$ cat src/rtl/threshold_multi_if.sv
// threshold_multi_if: pixel stream bundle for the threshold stage.
// The slave modport is the thresholding block; the master modport feeds
// pixels in and watches the processed stream come out.
interface threshold_multi_if #(
    parameter int CW  = 8,
    parameter int NCH = 3
);
    logic [NCH*CW-1:0] d_in;
    logic              d_in_vld;
    logic [NCH*CW-1:0] d_out;
    logic              d_out_vld;
    logic              d_out_sof;
    logic              d_out_eol;

    modport master (
        output d_in,
        output d_in_vld,
        input  d_out,
        input  d_out_vld,
        input  d_out_sof,
        input  d_out_eol
    );

    modport slave (
        input  d_in,
        input  d_in_vld,
        output d_out,
        output d_out_vld,
        output d_out_sof,
        output d_out_eol
    );
endinterface

$ cat src/rtl/threshold_multi.sv
// threshold_multi: per-channel multi-level pixel threshold stage.
// Each channel is compared against NLVL programmable thresholds; the mode picks
// binary, inverted binary, band-pass or table-driven multi-level output.
// Tables and mode are double-buffered and swap in at the first pixel of a frame.
// Fixed 2-cycle latency, sof/eol flags travel with their pixel.
// Optional macro THRESHOLD_ROI_EN: adds a committed region-of-interest window;
// pixels outside the window pass through unchanged.
module threshold_multi #(
    parameter int CW   = 8,
    parameter int NCH  = 3,
    parameter int NLVL = 4,
    localparam int AW  = $clog2(NLVL + 1)
) (
    input  logic              clk,
    input  logic              reset,
    threshold_multi_if.slave  pix,
    input  logic [15:0]       input_res_x,
    input  logic [15:0]       input_res_y,
    input  logic              threshold_set,
    input  logic              threshold_t,
    input  logic [AW-1:0]     threshold_a,
    input  logic [NCH-1:0]    threshold_c,
    input  logic [NCH*CW-1:0] threshold_v,
    input  logic [1:0]        mode,
    input  logic              commit
`ifdef THRESHOLD_ROI_EN
    ,
    input  logic [15:0]       roi_x0,
    input  logic [15:0]       roi_x1,
    input  logic [15:0]       roi_y0,
    input  logic [15:0]       roi_y1
`endif
);

    typedef enum logic [1:0] {
        MODE_BIN   = 2'd0,
        MODE_INV   = 2'd1,
        MODE_BAND  = 2'd2,
        MODE_MULTI = 2'd3
    } mode_e;

    logic [CW-1:0] shadow_thr [NCH][NLVL];
    logic [CW-1:0] shadow_lvl [NCH][NLVL+1];
    logic [CW-1:0] active_thr [NCH][NLVL];
    logic [CW-1:0] active_lvl [NCH][NLVL+1];
    mode_e         active_mode;
    mode_e         eff_mode;
    logic          commit_pending;

    logic [15:0]   x_cnt, y_cnt;
    logic [15:0]   res_x_eff, res_y_eff;
    logic          last_x, last_y, at_origin, apply, in_roi;

    logic [NLVL-1:0] gt      [NCH];
    logic [CW-1:0]   lvl_sel [NCH];

    logic              s1_vld, s1_sof, s1_eol, s1_roi;
    logic [NCH*CW-1:0] s1_pix;
    logic [NCH-1:0]    s1_gt0, s1_gt1;
    logic [CW-1:0]     s1_lvl [NCH];
    mode_e             s1_mode;

    logic [NCH*CW-1:0] out_pix;
    logic [NCH*CW-1:0] out_data;
    logic              out_vld, out_sof, out_eol;

    function automatic logic [AW-1:0] popcount(input logic [NLVL-1:0] bits);
        logic [AW-1:0] sum;
        sum = '0;
        for (int i = 0; i < NLVL; i++) sum = sum + AW'(bits[i]);
        return sum;
    endfunction

    // A zero resolution behaves like a single pixel/line.
    assign res_x_eff = (input_res_x == 16'd0) ? 16'd1 : input_res_x;
    assign res_y_eff = (input_res_y == 16'd0) ? 16'd1 : input_res_y;
    assign last_x    = (x_cnt >= res_x_eff - 16'd1);
    assign last_y    = (y_cnt >= res_y_eff - 16'd1);
    assign at_origin = (x_cnt == 16'd0) && (y_cnt == 16'd0);
    // The frame's first pixel itself is processed with the freshly committed settings.
    assign apply     = pix.d_in_vld && commit_pending && at_origin;
    assign eff_mode  = apply ? mode_e'(mode) : active_mode;

    // Pixel position counters, stepped only by accepted pixels.
    always_ff @(posedge clk) begin
        if (reset) begin
            x_cnt <= '0;
            y_cnt <= '0;
        end else if (pix.d_in_vld) begin
            if (last_x) begin
                x_cnt <= '0;
                y_cnt <= last_y ? 16'd0 : y_cnt + 16'd1;
            end else begin
                x_cnt <= x_cnt + 16'd1;
            end
        end
    end

    // Shadow table writes; threshold addresses beyond the table are dropped.
    always_ff @(posedge clk) begin
        if (reset) begin
            for (int c = 0; c < NCH; c++) begin
                for (int i = 0; i < NLVL; i++) shadow_thr[c][i] <= '0;
                for (int i = 0; i <= NLVL; i++) shadow_lvl[c][i] <= '0;
            end
        end else if (threshold_set) begin
            for (int c = 0; c < NCH; c++) begin
                if (threshold_c[c]) begin
                    for (int i = 0; i < NLVL; i++)
                        if (!threshold_t && threshold_a == AW'(i))
                            shadow_thr[c][i] <= threshold_v[c*CW +: CW];
                    for (int i = 0; i <= NLVL; i++)
                        if (threshold_t && threshold_a == AW'(i))
                            shadow_lvl[c][i] <= threshold_v[c*CW +: CW];
                end
            end
        end
    end

    // A commit arriving with the origin pixel stays pending for the next frame.
    always_ff @(posedge clk) begin
        if (reset)       commit_pending <= 1'b0;
        else if (commit) commit_pending <= 1'b1;
        else if (apply)  commit_pending <= 1'b0;
    end

    // Copy shadow settings into the active set at frame start.
    always_ff @(posedge clk) begin
        if (reset) begin
            active_mode <= MODE_BIN;
            for (int c = 0; c < NCH; c++) begin
                for (int i = 0; i < NLVL; i++) active_thr[c][i] <= '0;
                for (int i = 0; i <= NLVL; i++) active_lvl[c][i] <= '0;
            end
        end else if (apply) begin
            active_mode <= mode_e'(mode);
            active_thr  <= shadow_thr;
            active_lvl  <= shadow_lvl;
        end
    end

`ifdef THRESHOLD_ROI_EN
    logic [15:0] active_roi_x0, active_roi_x1, active_roi_y0, active_roi_y1;
    logic [15:0] eff_roi_x0, eff_roi_x1, eff_roi_y0, eff_roi_y1;

    // ROI window is double-buffered alongside the tables.
    always_ff @(posedge clk) begin
        if (reset) begin
            active_roi_x0 <= '0;
            active_roi_x1 <= '0;
            active_roi_y0 <= '0;
            active_roi_y1 <= '0;
        end else if (apply) begin
            active_roi_x0 <= roi_x0;
            active_roi_x1 <= roi_x1;
            active_roi_y0 <= roi_y0;
            active_roi_y1 <= roi_y1;
        end
    end

    assign eff_roi_x0 = apply ? roi_x0 : active_roi_x0;
    assign eff_roi_x1 = apply ? roi_x1 : active_roi_x1;
    assign eff_roi_y0 = apply ? roi_y0 : active_roi_y0;
    assign eff_roi_y1 = apply ? roi_y1 : active_roi_y1;
    assign in_roi = (x_cnt >= eff_roi_x0) && (x_cnt <= eff_roi_x1) &&
                    (y_cnt >= eff_roi_y0) && (y_cnt <= eff_roi_y1);
`else
    assign in_roi = 1'b1;
`endif

    // Stage 1 compare: threshold hits per level, hit count and the level value it selects.
    always_comb begin
        for (int c = 0; c < NCH; c++) begin
            gt[c]      = '0;
            lvl_sel[c] = '0;
            for (int i = 0; i < NLVL; i++)
                gt[c][i] = pix.d_in[c*CW +: CW] > (apply ? shadow_thr[c][i] : active_thr[c][i]);
            for (int i = 0; i <= NLVL; i++)
                if (popcount(gt[c]) == AW'(i))
                    lvl_sel[c] = apply ? shadow_lvl[c][i] : active_lvl[c][i];
        end
    end

    // Stage 1 register: everything stage 2 needs, so in-flight pixels keep their own settings.
    always_ff @(posedge clk) begin
        if (reset) begin
            s1_vld  <= 1'b0;
            s1_sof  <= 1'b0;
            s1_eol  <= 1'b0;
            s1_roi  <= 1'b0;
            s1_pix  <= '0;
            s1_gt0  <= '0;
            s1_gt1  <= '0;
            s1_mode <= MODE_BIN;
            for (int c = 0; c < NCH; c++) s1_lvl[c] <= '0;
        end else begin
            s1_vld <= pix.d_in_vld;
            s1_sof <= pix.d_in_vld && at_origin;
            s1_eol <= pix.d_in_vld && last_x;
            if (pix.d_in_vld) begin
                s1_pix  <= pix.d_in;
                s1_mode <= eff_mode;
                s1_roi  <= in_roi;
                for (int c = 0; c < NCH; c++) begin
                    s1_gt0[c] <= gt[c][0];
                    s1_gt1[c] <= gt[c][1];
                    s1_lvl[c] <= lvl_sel[c];
                end
            end
        end
    end

    // Stage 2 output selection by mode; pixels outside the ROI pass through.
    always_comb begin
        out_pix = s1_pix;
        if (s1_roi) begin
            for (int c = 0; c < NCH; c++) begin
                case (s1_mode)
                    MODE_BIN:  out_pix[c*CW +: CW] = {CW{s1_gt0[c]}};
                    MODE_INV:  out_pix[c*CW +: CW] = {CW{~s1_gt0[c]}};
                    MODE_BAND: out_pix[c*CW +: CW] = {CW{s1_gt0[c] & ~s1_gt1[c]}};
                    default:   out_pix[c*CW +: CW] = s1_lvl[c];
                endcase
            end
        end
    end

    // Output register; data holds its last value between valid pixels.
    always_ff @(posedge clk) begin
        if (reset) begin
            out_vld  <= 1'b0;
            out_sof  <= 1'b0;
            out_eol  <= 1'b0;
            out_data <= '0;
        end else begin
            out_vld <= s1_vld;
            out_sof <= s1_sof;
            out_eol <= s1_eol;
            if (s1_vld) out_data <= out_pix;
        end
    end

    assign pix.d_out     = out_data;
    assign pix.d_out_vld = out_vld;
    assign pix.d_out_sof = out_sof;
    assign pix.d_out_eol = out_eol;

endmodule

$ cat src/flat_wrapper.sv
// flat-port wrapper written by rule: the top's interface ports become plain ports
module threshold_multi_flat 
#(
    parameter int CW   = 8,
    parameter int NCH  = 3,
    parameter int NLVL = 4,
    localparam int AW  = $clog2(NLVL + 1)
)
  (clk, reset, input_res_x, input_res_y, threshold_set, threshold_t, threshold_a, threshold_c, threshold_v, mode, commit, pix_d_in, pix_d_in_vld, pix_d_out, pix_d_out_vld, pix_d_out_sof, pix_d_out_eol);
  threshold_multi_if #(.CW(CW), .NCH(NCH)) pix_i ();
  input  logic clk;
  input  logic reset;
  input  logic [15:0] input_res_x;
  input  logic [15:0] input_res_y;
  input  logic threshold_set;
  input  logic threshold_t;
  input  logic [AW-1:0] threshold_a;
  input  logic [NCH-1:0] threshold_c;
  input  logic [NCH*CW-1:0] threshold_v;
  input  logic [1:0] mode;
  input  logic commit;
  input wire logic [$bits(pix_i.d_in)-1:0] pix_d_in;
  input wire logic [$bits(pix_i.d_in_vld)-1:0] pix_d_in_vld;
  output wire logic [$bits(pix_i.d_out)-1:0] pix_d_out;
  output wire logic [$bits(pix_i.d_out_vld)-1:0] pix_d_out_vld;
  output wire logic [$bits(pix_i.d_out_sof)-1:0] pix_d_out_sof;
  output wire logic [$bits(pix_i.d_out_eol)-1:0] pix_d_out_eol;
  assign pix_i.d_in = pix_d_in;
  assign pix_i.d_in_vld = pix_d_in_vld;
  assign pix_d_out = pix_i.d_out;
  assign pix_d_out_vld = pix_i.d_out_vld;
  assign pix_d_out_sof = pix_i.d_out_sof;
  assign pix_d_out_eol = pix_i.d_out_eol;
  threshold_multi #(.CW(CW), .NCH(NCH), .NLVL(NLVL)) u_core (.clk(clk), .reset(reset), .pix(pix_i), .input_res_x(input_res_x), .input_res_y(input_res_y), .threshold_set(threshold_set), .threshold_t(threshold_t), .threshold_a(threshold_a), .threshold_c(threshold_c), .threshold_v(threshold_v), .mode(mode), .commit(commit));
endmodule
$ cat config.mk
export PLATFORM = ihp-sg13g2
export DESIGN_NAME = threshold_multi_flat
export DESIGN_NICKNAME = d
export VERILOG_FILES = /design/src/rtl/threshold_multi_if.sv /design/src/rtl/threshold_multi.sv /design/src/flat_wrapper.sv
export SDC_FILE = /design/constraint.sdc
export NUM_CORES = 1
export LEC_CHECK = 0
export BUFFER_PORTS_ARGS = -buffer_cell sg13g2_buf_2
export CORE_ASPECT_RATIO = 1.25
export CORE_UTILIZATION = 40
export CTS_BUF_LIST = sg13g2_buf_4
export CTS_CLUSTER_DIAMETER = 200
export CTS_CLUSTER_SIZE = 8
export DETAILED_ROUTE_END_ITERATION = 12
export HOLD_SLACK_MARGIN = 0.03
export PLACE_DENSITY_LB_ADDON = 0.1
export SLEW_MARGIN = 20
export SYNTH_ARGS = -nofsm -noshare
export SYNTH_HDL_FRONTEND = slang
export SYNTH_SLANG_ARGS = --single-unit
$ cat constraint.sdc
create_clock -name clk -period 3 [get_ports clk]
set_clock_uncertainty 0.1 [all_clocks]
set_input_delay 0.15 -clock clk [delete_from_list [all_inputs] [get_ports clk]]
set_output_delay 0.15 -clock clk [all_outputs]
set_load 0.01 [all_outputs]
# After elaboration in Yosys (flattened, before gate mapping)
# Memory sizes are Yosys's and may differ from the RTL's.
# Cells that the tools add are included.
# classes
add_sub_neg,13
magnitude_cmp,14
n_eq_ne,18
n_mux,61
bitwise_logic,12
reduce_logical,53
# op_table
cell,count
$mux 8,45
$gt 8x8->1,12
$reduce_and 3->1,27
$pmux 8 s3,3
$logic_not 16->1,4
$mux 16,4
$add 16x1->16 const B,2
$ge 16x16->1,2
$sub 16x1->16 const B,2
$eq 3x2->1 const B,8
$mux 24,1
$add 3x1->3,6
$logic_and 1x1->1,14
$eq 3x1->1 const B,4
$eq 3x3->1 const B,4
$logic_not 3->1,4
$mux 1,7
$add 1x1->2,3
$not 1->1,6
$and 1x1->1,3
$or 1x1->1,3
$eq 2x1->1 const B,1
$eq 2x2->1 const B,1
$logic_not 2->1,1
other kinds (4),4
# totals
ff_bits,530
mem_bits_rw,24
input_bits,94
output_inout_bits,27
mem_count,1
# mem_list
name,depth,word_bits,read_ports,rd_ports_with_merged_regs,wr,line_no,source
u_core.s1_lvl,3,8,3,0,3,threshold_multi.sv:60,logic [CW-1:0] s1_lvl [NCH];

# Longest topological paths before layout
# Gate-level depths: netlist of the first run.
# logic_depth
ltp_word,15
depth_mapped,22
depth_no_buf,13

# Least setup slack after synthesis of the first run
# Ideal clock, no wire load.
# synth_path
path_kind,reg-to-reg
startpoint,register u_core.x_cnt[9]
endpoint,"memory u_core.s1_lvl[2][2], in the netlist u_core.s1_lvl[0][18]"
arrival_ns,2.381
t_required_ns,2.775
slack_ns,0.394
stages_incl_launch_ff,20
path_buffers,6
cell_sequence,dfrbpq_1 -> buf_8 -> or4_1 -> nor4_2 -> and4_1 -> buf_8 -> buf_8 -> nand3_1 -> buf_2 -> a21o_1 -> a221oi_1 -> and2_1 -> nor3_1 -> a221oi_1 -> buf_4 -> nor4_1 -> nand2b_2 -> buf_8 -> a221oi_1 -> a21oi_1
# synth_lines
item,line_no,source
start: declaration,threshold_multi.sv:50,"logic [15:0] x_cnt, y_cnt;"
start signal: assignment,threshold_multi.sv:94,x_cnt <= x_cnt + 16'd1;
end: declaration,threshold_multi.sv:60,

==> metrics.md, run 1 <==
| Metric | Value |
|---|---|
| Status | `finished with violations` |
| Failing checks | `max-fanout violations` |
| Tmin final | `2.94 ns` |
| Port buffer count | `120` |
| DP Area | `61000 um^2` |
| Synth area leaders | `dfrbpq_1, a21oi_1, nand2_1` |
| CTS sink count | `approximately 550` |
| Register area share after synthesis | `48.3%` |
| CP max FO | `8` |
| Largest net degree at the start of global routing | `17` |
| TAP cells | `0` |
| Gate count after technology mapping | `3683` |
| Cell with the most instances after synthesis | `nand2_1` |
| Pwr per Cell Area | `approximately 220 nW/um^2` |
| Cell Area, Synth | `about 56000 um^2` |
| Total grt overflow | `0` |
| Metal3 global-route usage | `16.0%` |
| Share of layout cells above drive strength 1 | `8.00%` |
| Skew-Pair Late Insertion Delay | `0.56 ns` |
| Filler Cells Inserted | `~8600` |
| Die extent in x | `370 um` |
| Core region area | `139000 um^2` |
| Vias in the first global route | `between 20000 and 30000` |
| Fin. max-slew vios | `0` |
| Clk root buf | `buf_4` |
| Worst hold-check path type | `input pin to register` |
| Row cnt | `110` |
| Crit. End Element | `register` |
| Synth-to-Final Area Change | `15.3%` |
| GRT Overall Usage | `10.0%` |
| Number of DRC markers in iteration 0 | `1454` |
| Hold slack final | `0.110 ns` |
| Tcrit/Tclk final | `between 90% and 100%` |
| Final setup violation count | `0` |
| Most frequent cells after synthesis | `nand2_1, dfrbpq_1, a21oi_1` |
| Total Wirelength | `132 mm` |
| Synth cell types | `38` |
| GP Congestion | `0.479` |
| Reg area | `27100 um^2` |
| Clock-pin slew on the worst setup and hold paths | `0.06 ns` |
| CTS tree | `done` |
| Synth area leader | `dfrbpq_1` |
| Max Fclk | `about 340 MHz` |
| Final nets | `4675` |
| Flops & latches, synth | `between 500 and 600` |
| Slew at the pin with the worst max-slew slack | `0.867 ns` |
| Vias | `between 20000 and 30000` |
| CTS Buf Count | `87` |
| Share of the synthesized area in the top cell type | `about half` |
| Gr busiest metal | `Metal2` |
| Max-fanout violation count | `1` |
| DRC Markers | `0` |
| Final HPWL DP | `102 mm` |
| DIE HEIGHT | `roughly 450 um` |
| Max-capacitance violation count | `0` |
| Relative slew margins | `65.4%` |
| Initial Util | `40.4%` |
| Ys flop type | `dfrbpq_1` |
| Clock buffer depth | `3` |
| RSZ-0062 raised after global routing | `true` |
| WL per Instance | `28.7 um` |
| Final Hold Vio Count | `0` |
| Worst EP arrival | `3.26 ns` |
| CP required | `3.32 ns` |
| H-tree depth | `4` |
| Avg Cell Area, Syn | `15.3 um^2` |
| Peak VDD IR | `0.00766 V` |
| Setup crit start kind | `register` |
| DR vias/cell | `5.87` |
| Leak | `4870 nW` |
| Global-route wire length before repair | `196 mm` |
| Area taken by multi-input logic gates | `25100 um^2` |
| Synth Warn # | `1` |
| Design Area, Final | `around 65000 um^2` |
| GR Util Metal4 | `less than 1%` |
| Core Util, Final | `46.5%` |
| First-pass DRT Iterations | `5` |
| Die ar. | `168000 um^2` |
| Final TNS setup | `0 ns` |
| Initial antenna violation count | `1` |
| Critical path class | `register to register` |
| Final Non-Filler Cells | `4591` |
| Metal2 Resource Use GR | `24.7%` |
| Antenna-violating nets left | `0` |
| Dpl cells | `approximately 4300` |
| I/O pin total | `between 100 and 150` |
-- final cells by class --
class / instances / area share (%)
multi-input cells: 2609 / 38.7
diodes: 1 / 0.00840
tie cells: 554 / 6.21
inverters: 120 / 1.01
repair buffers: 655 / 9.99
flip-flops and latches: 554 / 41.9
clock inverters: 1 / 0.0280
clock buffers: 97 / 2.17
-- cells by family (layout without fill, tap and decap cells) --
logic type	Yosys count	count (layout)	share of synthesized area, %
buffers and inverters	519	873	7.37
xor gates and xnor gates	61	61	1.58
other	1	555	0.0129
AOI/OAI and AO/OA	881	881	15.4
muxes	126	126	4.07
and+or+nand+nor	1541	1541	23.3
DFF	554	554	48.3
-- cell usage in the layout (no fill, tap or decap), types with 25 or more instances in the layout --
master         instances
buf_4                115
a21oi_2               25
xor2_1                25
nor2_1               234
and3_1                33
buf_1                368
xnor2_1               36
nand3_1              140
a22oi_1               68
nand4_1               28
inv_1                120
a221oi_1              54
nand2_1              631
nor2b_1               66
nor4_1                33
tiehi                554
or2_1                 32
dlygate4sd3_1         91
nor3_1                33
a21o_1                46
o21ai_1              188
nand2b_1              46
dfrbpq_1             554
mux2_1               123
buf_2                155
and2_1               177
a21oi_1              500
-- worst max-delay path: stages (launching register included) --
cell and delay (ns):
dfrbpq_1 0.19, or4_1 0.24, nor4_2 0.19, nand4_1 0.15, buf_4 0.15, buf_4 0.11
buf_2 0.10, o21ai_1 0.15, nand4_1 0.16, a21o_1 0.18, a221oi_1 0.22, a21o_1 0.19
a21oi_1 0.08, buf_4 0.11, a22oi_1 0.10, nand2b_2 0.09, buf_1 0.09, a221oi_1 0.14
a21oi_1 0.08
-- metrics by stage --
stage | setup WS [ns] | power, mW
CTS | 0.00281 | 14.2
finish | 0.0576 | 14.2
global placement | 0.0125 | 11.2
floorplan | 0.394 | 10.9
detailed placement | -0.000881 | 11.2
global route | -0.122 | 14.6
-- worst paths after layout --
path	startpoint	to	slack, ns	cells after the start
worst max-delay path	u_core.x_cnt[11]	u_core.s1_lvl[0][18]	0.06	18
worst min-delay path	input_res_x[11]	u_core.s1_eol	0.11	5
worst max register to register	u_core.x_cnt[11]	u_core.s1_lvl[0][18]	0.06	18
worst min register to register	u_core.s1_eol	u_core.pix.d_out_eol	0.18	1
-- registers in the layout, indices dropped and copies added, names as in the netlist, 2 cells and up --
name                cells
u_core.active_lvl     120
u_core.active_mode      2
u_core.active_thr      96
u_core.pix.d_out       24
u_core.s1_gt0           3
u_core.s1_gt1           3
u_core.s1_lvl          24
u_core.s1_mode          2
u_core.s1_pix          24
u_core.shadow_lvl     120
u_core.shadow_thr      96
u_core.x_cnt           16
u_core.y_cnt           16
-- per-layer routing --
metal,up-vias,routed length (um)
Metal3,538,58000
Metal5,-,24
Metal2,12312,69900
Metal1,14104,-
Metal4,6,3850
-- repair_timing --
| item | 4_1_cts | 5_1_grt |
|---|---|---|
| hold endpoints to repair | 279 | 10 |
| gates resized for setup | 2 | 59 |
| pin swaps | 2 | 70 |
| setup buffers | 0 | 60 |
| hold buffers | 85 | 6 |
| endpoints found under the setup margin | 14 | 24 |
-- report_power, final --
| group | switching (mW) | internal, mW |
|---|---|---|
| clock | 1.76 | 1.20 |
| sequential | 0.0364 | 10.0 |
| combinational | 0.714 | 0.425 |
No activity file was read; power rests on OpenSTA's default activity.
==> inputs of run 2 (changes only) <==
--- a/config.mk
+++ b/config.mk
@@ -13,7 +13,7 @@
 export CTS_CLUSTER_SIZE = 8
 export DETAILED_ROUTE_END_ITERATION = 12
 export HOLD_SLACK_MARGIN = 0.03
-export PLACE_DENSITY_LB_ADDON = 0.1
+export PLACE_DENSITY = 0.59
 export SLEW_MARGIN = 20
 export SYNTH_ARGS = -nofsm -noshare
 export SYNTH_HDL_FRONTEND = slang
==> constraint.sdc (replaced) <==
create_clock -name clk -period 2.4 [get_ports clk]
set_clock_uncertainty 0.1 [all_clocks]
set_input_delay 0.12 -clock clk [delete_from_list [all_inputs] [get_ports clk]]
set_output_delay 0.12 -clock clk [all_outputs]
set_load 0.01 [all_outputs]
==> run 2 against run 1 <==
- the flow finishes with violations (max-fanout violations, negative setup slack)
- die area stayed put
- global-route usage is 0.12 points lower
- flip-flop and latch count stayed put
- critical path depth is 3 higher
- first-iteration DRC count is 13% higher
- wire length is 1.2% lower
- non-clock buffer count is 269 higher
- worst hold slack worse by 0.032 ns
- total power is 25% higher
- utilization is 1.8 points higher
- maximum frequency is 0.25% lower
- combinational power is 32% higher
- critical path type unchanged
- largest power group unchanged
- highest routed layer unchanged
==> metrics.md, run 2 (synthesis gave the netlist of run 1 again) <==
| Metric | Value |
|---|---|
| Status | `finished with violations` |
| Failing checks | `max-fanout violations, negative setup slack` |
| CTS Buf Count | `87 (unchanged)` |
| Worst EP arrival | `3.25 ns (about the same)` |
| Clock-pin slew on the worst setup and hold paths | `0.06 ns (about the same)` |
| DR vias/cell | `5.73 (-2.3%)` |
| Pwr per Cell Area | `263 nW/um^2 (+20%)` |
| TAP cells | `0 (unchanged)` |
| Final nets | `4944 (+5.8%)` |
| Overall Power | `17.7 mW (+25%)` |
| DRC Markers | `0 (unchanged)` |
| GP Congestion | `0.482 (+0.67%)` |
| Worst hold-check path type | `input pin to register` |
| CTS tree | `done` |
| RSZ-0062 raised after global routing | `true` |
| Peak VDD IR | `0.0101 V (+31%)` |
| Slowest CP cell | `a221oi_1` |
| Diode count | `0 (-1)` |
| Fin. max-slew vios | `0 (unchanged)` |
| Max-fanout violation count | `1 (unchanged)` |
| Largest net degree at the start of global routing | `17 (unchanged)` |
| DP Area | `63400 um^2 (+3.8%)` |
| Final Hold Vio Count | `0 (unchanged)` |
| Final setup violation count | `26 (+26)` |
| Setup crit start kind | `register` |
| Tcrit/Tclk final | `123% (+25 points)` |
| Die extent in x | `370 um (unchanged)` |
| Max Fclk | `339 MHz (-0.25%)` |
| Die ar. | `168000 um^2 (unchanged)` |
| Clk root buf | `buf_4` |
| Pre-CTS setup slack | `-0.580 ns (-0.579 ns)` |
| Vias in the first global route | `28122 (+3.1%)` |
| Initial antenna violation count | `1 (unchanged)` |
| Crit. End Element | `register` |
| Global-route wire length before repair | `196 mm (about the same)` |
| Clock buffer depth | `3 (unchanged)` |
| Top Registers | `u_core.active_lvl x120, u_core.shadow_lvl x120` |
| Total Wirelength | `130 mm (-1.2%)` |
| DIE HEIGHT | `454 um (unchanged)` |
| Setup ws final | `-0.550 ns (-0.607 ns)` |
| H-tree depth | `4 (unchanged)` |
| Row cnt | `110 (unchanged)` |
| Synth-to-Final Area Change | `19.8%` |
| Design Area, Final | `67400 um^2 (+4.0%)` |
| CTS sink count | `554 (unchanged)` |
| Initial Util | `40.4% (unchanged)` |
| Critical path class | `register to register` |
| CP required | `2.70 ns (-0.62 ns)` |
| CP max FO | `8 (unchanged)` |
| Vias | `27865 (+3.4%)` |
| GRT Overall Usage | `9.90% (-0.12 points)` |
| Port buffer count | `120 (unchanged)` |
| Number of DRC markers in iteration 0 | `1650 (+13%)` |
| I/O pin total | `121 (unchanged)` |
| Slew at the pin with the worst max-slew slack | `0.596 ns (-0.270 ns)` |
| Critical-path cell list | `nor4_2 -> and4_1 -> nand4_1 -> buf_4 -> buf_16 -> buf_16 -> o21ai_1 -> nand3_1 -> buf_2 -> nand2_1 -> a221oi_1 -> a221oi_1 -> buf_4 -> buf_2 -> nor2_1 -> a22oi_1 -> buf_8 -> buf_1 -> nor2b_2 -> nor3_2 -> a21oi_1` |
| Tmin final | `2.95 ns (+0.00725 ns)` |
| Share of layout cells above drive strength 1 | `9.32% (+1.3 points)` |
| Most common cell after layout, fill and taps aside | `nand2_1` |
| WL per Instance | `26.8 um (-6.7%)` |
| Largest stage delay, worst path | `0.25 ns (about the same)` |
| Total grt overflow | `0 (unchanged)` |
| Skew-Pair Late Insertion Delay | `0.54 ns (-0.02 ns)` |
| Max-capacitance violation count | `0 (unchanged)` |
| Core region area | `139000 um^2 (unchanged)` |
| Leak | `4740 nW (-2.5%)` |
| Final HPWL DP | `101 mm (-1.5%)` |
| Relative slew margins | `76.2% (+11 points)` |
| Most frequent cells in the layout | `nand2_1, tiehi, buf_1` |
| First-pass DRT Iterations | `5 (unchanged)` |
| Antenna-violating nets left | `0 (unchanged)` |
[run 2: report_power, final]
| group | total, mW | internal, mW | switching, mW |
|---|---|---|---|
| combinational | 1.50 | 0.595 | 0.907 |
| sequential | 12.6 | 12.5 | 0.0426 |
| clock | 3.66 | 1.50 | 2.16 |
[run 2: per-layer routing]
metal   wire [um]  vias to the layer above  GRT usage (%)  part of all wire, %
Metal1          -                    14625              -                    -
Metal2      68700                    12655           24.2                   53
Metal3      56700                      577           15.7                   44
Metal4       4750                        8          0.413                  3.7
Metal5         38                        -              0                0.029
[run 2: final cells by class]
cell class                      count  area (um^2)
Clock buffer                       97         1410
Clock inverter                      1         18.1
Fill cell                        8428        71900
Inverter                          120          655
Multi-Input combinational cell   2609        25100
Sequential cell                   554        27100
Tie cell                          554         4020
Timing Repair Buffer              924         8990
[run 2: repair_timing]
item / in CTS / in global routing
endpoints found under the hold margin: 279 / 17
setup endpoints to repair: 62 / 77
pin swaps: 29 / 45
setup buffers: 31 / 22
gates cloned: 0 / 0
gates resized for setup: 43 / 58
hold buffers: 91 / 10
[run 2: critical path: cells and delay by family, from the launching register on]
family | cells | cell delay, ns
AO/OA/AOI/OAI | 5 | 0.68
buffers and inverters | 8 | 0.89
flip-flops | 1 | 0.20
AND/OR/NAND/NOR | 8 | 0.93
[run 2: metrics by stage]
step	cells	setup TNS, ns	hold WS [ns]	util, %
finish	4859	-11.05	0.0783	48.4
global route	4859	-17.25	0.0437	48.4
CTS	4829	-10.07	0.0326	47.9
detailed placement	4621	-17.07	0.156	45.5
global placement	4621	-15.74	0.149	45.5
floorplan	4236	-3.30	0.115	-
[run 2: final timing paths]
kind                                       from                    end  slack [ns]  depth (start not counted)
worst min-delay path             threshold_c[2]  u_core.shadow_thr[26]        0.08                          5
worst max register to register  u_core.y_cnt[7]    u_core.s1_lvl[0][6]       -0.55                         21
worst min register to register    u_core.s1_eol   u_core.pix.d_out_eol        0.17                          1
worst max-delay path            u_core.y_cnt[7]    u_core.s1_lvl[0][6]       -0.55                         21
==> inputs of run 3 (changes only) <==
--- a/config.mk
+++ b/config.mk
@@ -5,6 +5,7 @@
 export SDC_FILE = /design/constraint.sdc
 export NUM_CORES = 1
 export LEC_CHECK = 0
+export ABC_AREA = 1
 export BUFFER_PORTS_ARGS = -buffer_cell sg13g2_buf_2
 export CORE_ASPECT_RATIO = 1.25
 export CORE_UTILIZATION = 40
==> run 3 against run 2 <==
- the flow still finishes with violations (max-fanout violations, negative setup slack)
- largest power group unchanged
- global-route usage down 0.46 points
- highest routed layer unchanged
- clock-buffer cell count unchanged
- critical path type unchanged
- largest cell class unchanged
- non-clock buffer count up 84
- first-iteration DRC count down 9.9%
==> metrics.md, run 3 <==
| Metric | Value |
|---|---|
| CP bufs+invs | `8 (unchanged)` |
| GP Congestion | `0.500 (+3.8%)` |
| CP max FO | `8 (unchanged)` |
| Skew-Pair Late Insertion Delay | `0.54 ns (about the same)` |
| Largest net degree at the start of global routing | `17 (unchanged)` |
| Max Fclk | `337 MHz (-0.47%)` |
| Number of DRC markers in iteration 0 | `1487 (-9.9%)` |
| Pwr per Cell Area | `324 nW/um^2 (+23%)` |
| Die ar. | `163000 um^2 (-3.2%)` |
| WL per Instance | `23.4 um (-12%)` |
| Max-fanout violation count | `1 (unchanged)` |
| Hold path cells | `4 (-1)` |
| TAP cells | `0 (unchanged)` |
| Register area share after synthesis | `50.0% (+1.8 points)` |
| Global-route wire length before repair | `181 mm (-7.9%)` |
| CTS Buf Count | `87 (unchanged)` |
| Share of the synthesized area in the top cell type | `50.0% (+1.8 points)` |
| Cell with the most instances after synthesis | `dfrbpq_1` |
| Slowest CP cell | `dfrbpq_2` |
| Vias | `26651 (-4.4%)` |
| Final Hold Vio Count | `0 (unchanged)` |
| Fin. max-slew vios | `0 (unchanged)` |
| Worst hold-check path type | `input pin to register` |
| DIE HEIGHT | `447 um (-1.6%)` |
| H-tree depth | `4 (unchanged)` |
| Setup ws final | `-0.564 ns (-0.0140 ns)` |
| Slew at the pin with the worst max-slew slack | `0.499 ns (-0.0974 ns)` |
| Diode count | `0 (unchanged)` |
| Avg Cell Area, Syn | `14.6 um^2 (-4.2%)` |
| Top Registers | `u_core.active_lvl x120, u_core.shadow_lvl x120` |
| Filler Cells Inserted | `8110 (-3.8%)` |
| Clk root buf | `buf_4` |
| Delay-heaviest family, CP | `simple AND/OR/NAND/NOR gates` |
| Tcrit/Tclk final | `123% (+0.58 points)` |
| Most frequent cells after synthesis | `dfrbpq_1, nand2_1, o21ai_1` |
| Tmin final | `2.96 ns (+0.0140 ns)` |
| CTS tree | `done` |
| Metal2 Resource Use GR | `23.8% (-0.46 points)` |
| Synth area leader | `dfrbpq_1` |
| Most frequent cells in the layout | `buf_1, tiehi, dfrbpq_1` |
| HP Start | `threshold_v[10]` |
| Synth area leaders | `dfrbpq_1, o21ai_1, nand2_1` |
| Initial Util | `40.4% (+0.055 points)` |
| Final nets | `5162 (+4.4%)` |
| FF-to-FF path depth | `31 (+48%)` |
| Flops & latches, synth | `554 (unchanged)` |
| Length of routed wiring on Metal2 | `65.2 mm (-5.0%)` |
| Port buffer count | `120 (unchanged)` |
| CP required | `2.71 ns (about the same)` |
| First-pass DRT Iterations | `6 (+1)` |
| Die extent in x | `364 um (-1.6%)` |
| GR Util Metal4 | `0.191% (-0.22 points)` |
| Initial antenna violation count | `1 (unchanged)` |
| R2r startpoint | `u_core.y_cnt[13]` |
| Worst EP arrival | `3.28 ns (+0.03 ns)` |
| Critical path class | `register to register` |
| Vias in the first global route | `26520 (-5.7%)` |
| Metal3 WL | `49.9 mm (-12%)` |
| Gate count after technology mapping | `3709 (+0.71%)` |
| Max-capacitance violation count | `0 (unchanged)` |
| Final HPWL DP | `93.1 mm (-7.8%)` |
| R2R setup slack | `-0.56 ns (about the same)` |
| Total grt overflow | `0 (unchanged)` |
| GRT Overall Usage | `9.44% (-0.46 points)` |
| Synth-to-Final Area Change | `23.5%` |
| DR vias/cell | `5.25 (-8.5%)` |
| Antenna-violating nets left | `0 (unchanged)` |
| Hold path endpoint | `u_core.shadow_thr[34]` |
| Clock-pin slew on the worst setup and hold paths | `0.05 ns (about the same)` |
| Metal3 global-route usage | `14.6% (-1.1 points)` |
| Ys flop type | `dfrbpq_1` |
| RSZ-0062 raised after global routing | `true` |
| Most common cell after layout, fill and taps aside | `buf_1` |
| Synth Warn # | `1 (unchanged)` |
| Gr busiest metal | `Metal2` |
| Setup crit start kind | `register` |
| Clock buffer depth | `3 (unchanged)` |
| Row cnt | `108 (-1.8%)` |
| Largest stage delay, worst path | `0.19 ns (-0.06 ns)` |
| Status | `finished with violations` |
| Dpl cells | `4793 (+3.7%)` |
| Final setup violation count | `25 (-3.8%)` |
| Total Wirelength | `119 mm (-8.6%)` |
| Pre-CTS setup slack | `-0.561 ns (+0.0186 ns)` |
| DRC Markers | `0 (unchanged)` |
| Crit. End Element | `register` |
| Relative slew margins | `80.1% (+3.9 points)` |
| Share of layout cells above drive strength 1 | `13.8% (+4.5 points)` |
| Core region area | `134000 um^2 (-3.6%)` |
| Synth cell types | `35 (-7.9%)` |
| Capturing point of the worst reg2reg path | `u_core.s1_lvl[0][0]` |
| Metal4 routed WL | `3.83 mm (-20%)` |
| Peak VDD IR | `0.0191 V (+90%)` |
| CTS sink count | `554 (unchanged)` |
| Overall Power | `21.7 mW (+22%)` |
| Failing checks | `max-fanout violations, negative setup slack` |
| I/O pin total | `121 (unchanged)` |
| Cell Area, Synth | `54200 um^2 (-3.5%)` |
| Leak | `4460 nW (-5.9%)` |
| Final Non-Filler Cells | `5077 (+4.5%)` |
[run 3: cell types whose count changed in the layout (fill, tap and decap cells not counted), sizes merged, moves of 39 or more]
cell	previous run	this run
buf	920	1008
nor3	45	84
a21o	46	3
nor2	238	496
o21ai	188	495
a21oi	525	345
nand2b	47	112
inv	121	391
mux2	126	0
a221oi	54	0
a22oi	68	21
and2	181	47
nand2	633	590
nand3	140	95
[run 3: worst register-to-register path: cells and delay by family (launching register included)]
| family | cells | stage delay, ns |
|---|---|---|
| AOI/OAI and AO/OA | 2 | 0.22 |
| buffers and inverters | 8 | 0.74 |
| DFF | 1 | 0.19 |
| and+or+nand+nor | 21 | 1.60 |
[run 3: cells by family after synthesis]
logic type                synth area share, %
AOI/OAI and AO/OA                        14.6
xor gates and xnor gates                 1.42
buffers and inverters                    9.81
DFF                                      50.0
other                                  0.0134
and+or+nand+nor                          24.1
[run 3: area by class of cell]
type | count | area, um^2 | area share (%)
Tie cell | 554 | 4020 | 6.00
Inverter | 390 | 2180 | 3.26
Sequential cell | 554 | 27100 | 40.5
Clock buffer | 97 | 1410 | 2.10
Timing Repair Buffer | 1008 | 9780 | 14.6
Multi-Input combinational cell | 2473 | 22400 | 33.5
Clock inverter | 1 | 18.1 | 0.0271
[run 3: where the power goes]
part | switching (mW) | internal, mW | total (mW)
clock network | 2.15 | 1.50 | 3.65
logic | 2.66 | 2.09 | 4.76
registers | 0.130 | 13.2 | 13.3
[run 3: worst max-delay path by stage]
| stage | to | from | slack (ns) | cells after the start |
|---|---|---|---|---|
| global route | u_core.s1_lvl[0][14] | u_core.y_cnt[13] | -0.76 | 31 |
| CTS | u_core.s1_lvl[0][12] | u_core.x_cnt[9] | -0.43 | 29 |
| finish | u_core.s1_lvl[0][0] | u_core.y_cnt[13] | -0.56 | 31 |
| global placement | u_core.s1_lvl[0][18] | u_core.y_cnt[8] | -0.50 | 31 |
| detailed placement | u_core.s1_lvl[0][16] | u_core.y_cnt[12] | -0.56 | 31 |
| floorplan | u_core.s1_lvl[0][15] | u_core.y_cnt[0] | -0.15 | 31 |
[run 3: through the flow]
stage | hold slack [ns] | area, um^2 | util [%] | setup TNS [ns]
global route | 0.0312 | 67000 | 49.9 | -18.26
floorplan | 0.115 | 58300 | - | -3.01
detailed placement | 0.153 | 62000 | 46.2 | -14.48
CTS | 0.0305 | 66000 | 49.1 | -10.90
finish | 0.116 | 67000 | 49.9 | -11.93
global placement | 0.161 | 62000 | 46.2 | -12.10
[run 3: timing repair]
item                                    in CTS  in global routing
endpoints found under the hold margin      285                 12
setup buffers                               85                 39
endpoints found under the setup margin      46                 65
gates resized for setup                     80                155
gates cloned                                 0                  0
pin swaps                                   35                 71
hold buffers                                86                 11
[run 3: routing by layer]
layer	up-vias	share of wire, %
Metal1	14475	-
Metal2	11697	55
Metal3	473	42
Metal4	6	3.2
Metal5	-	0.020
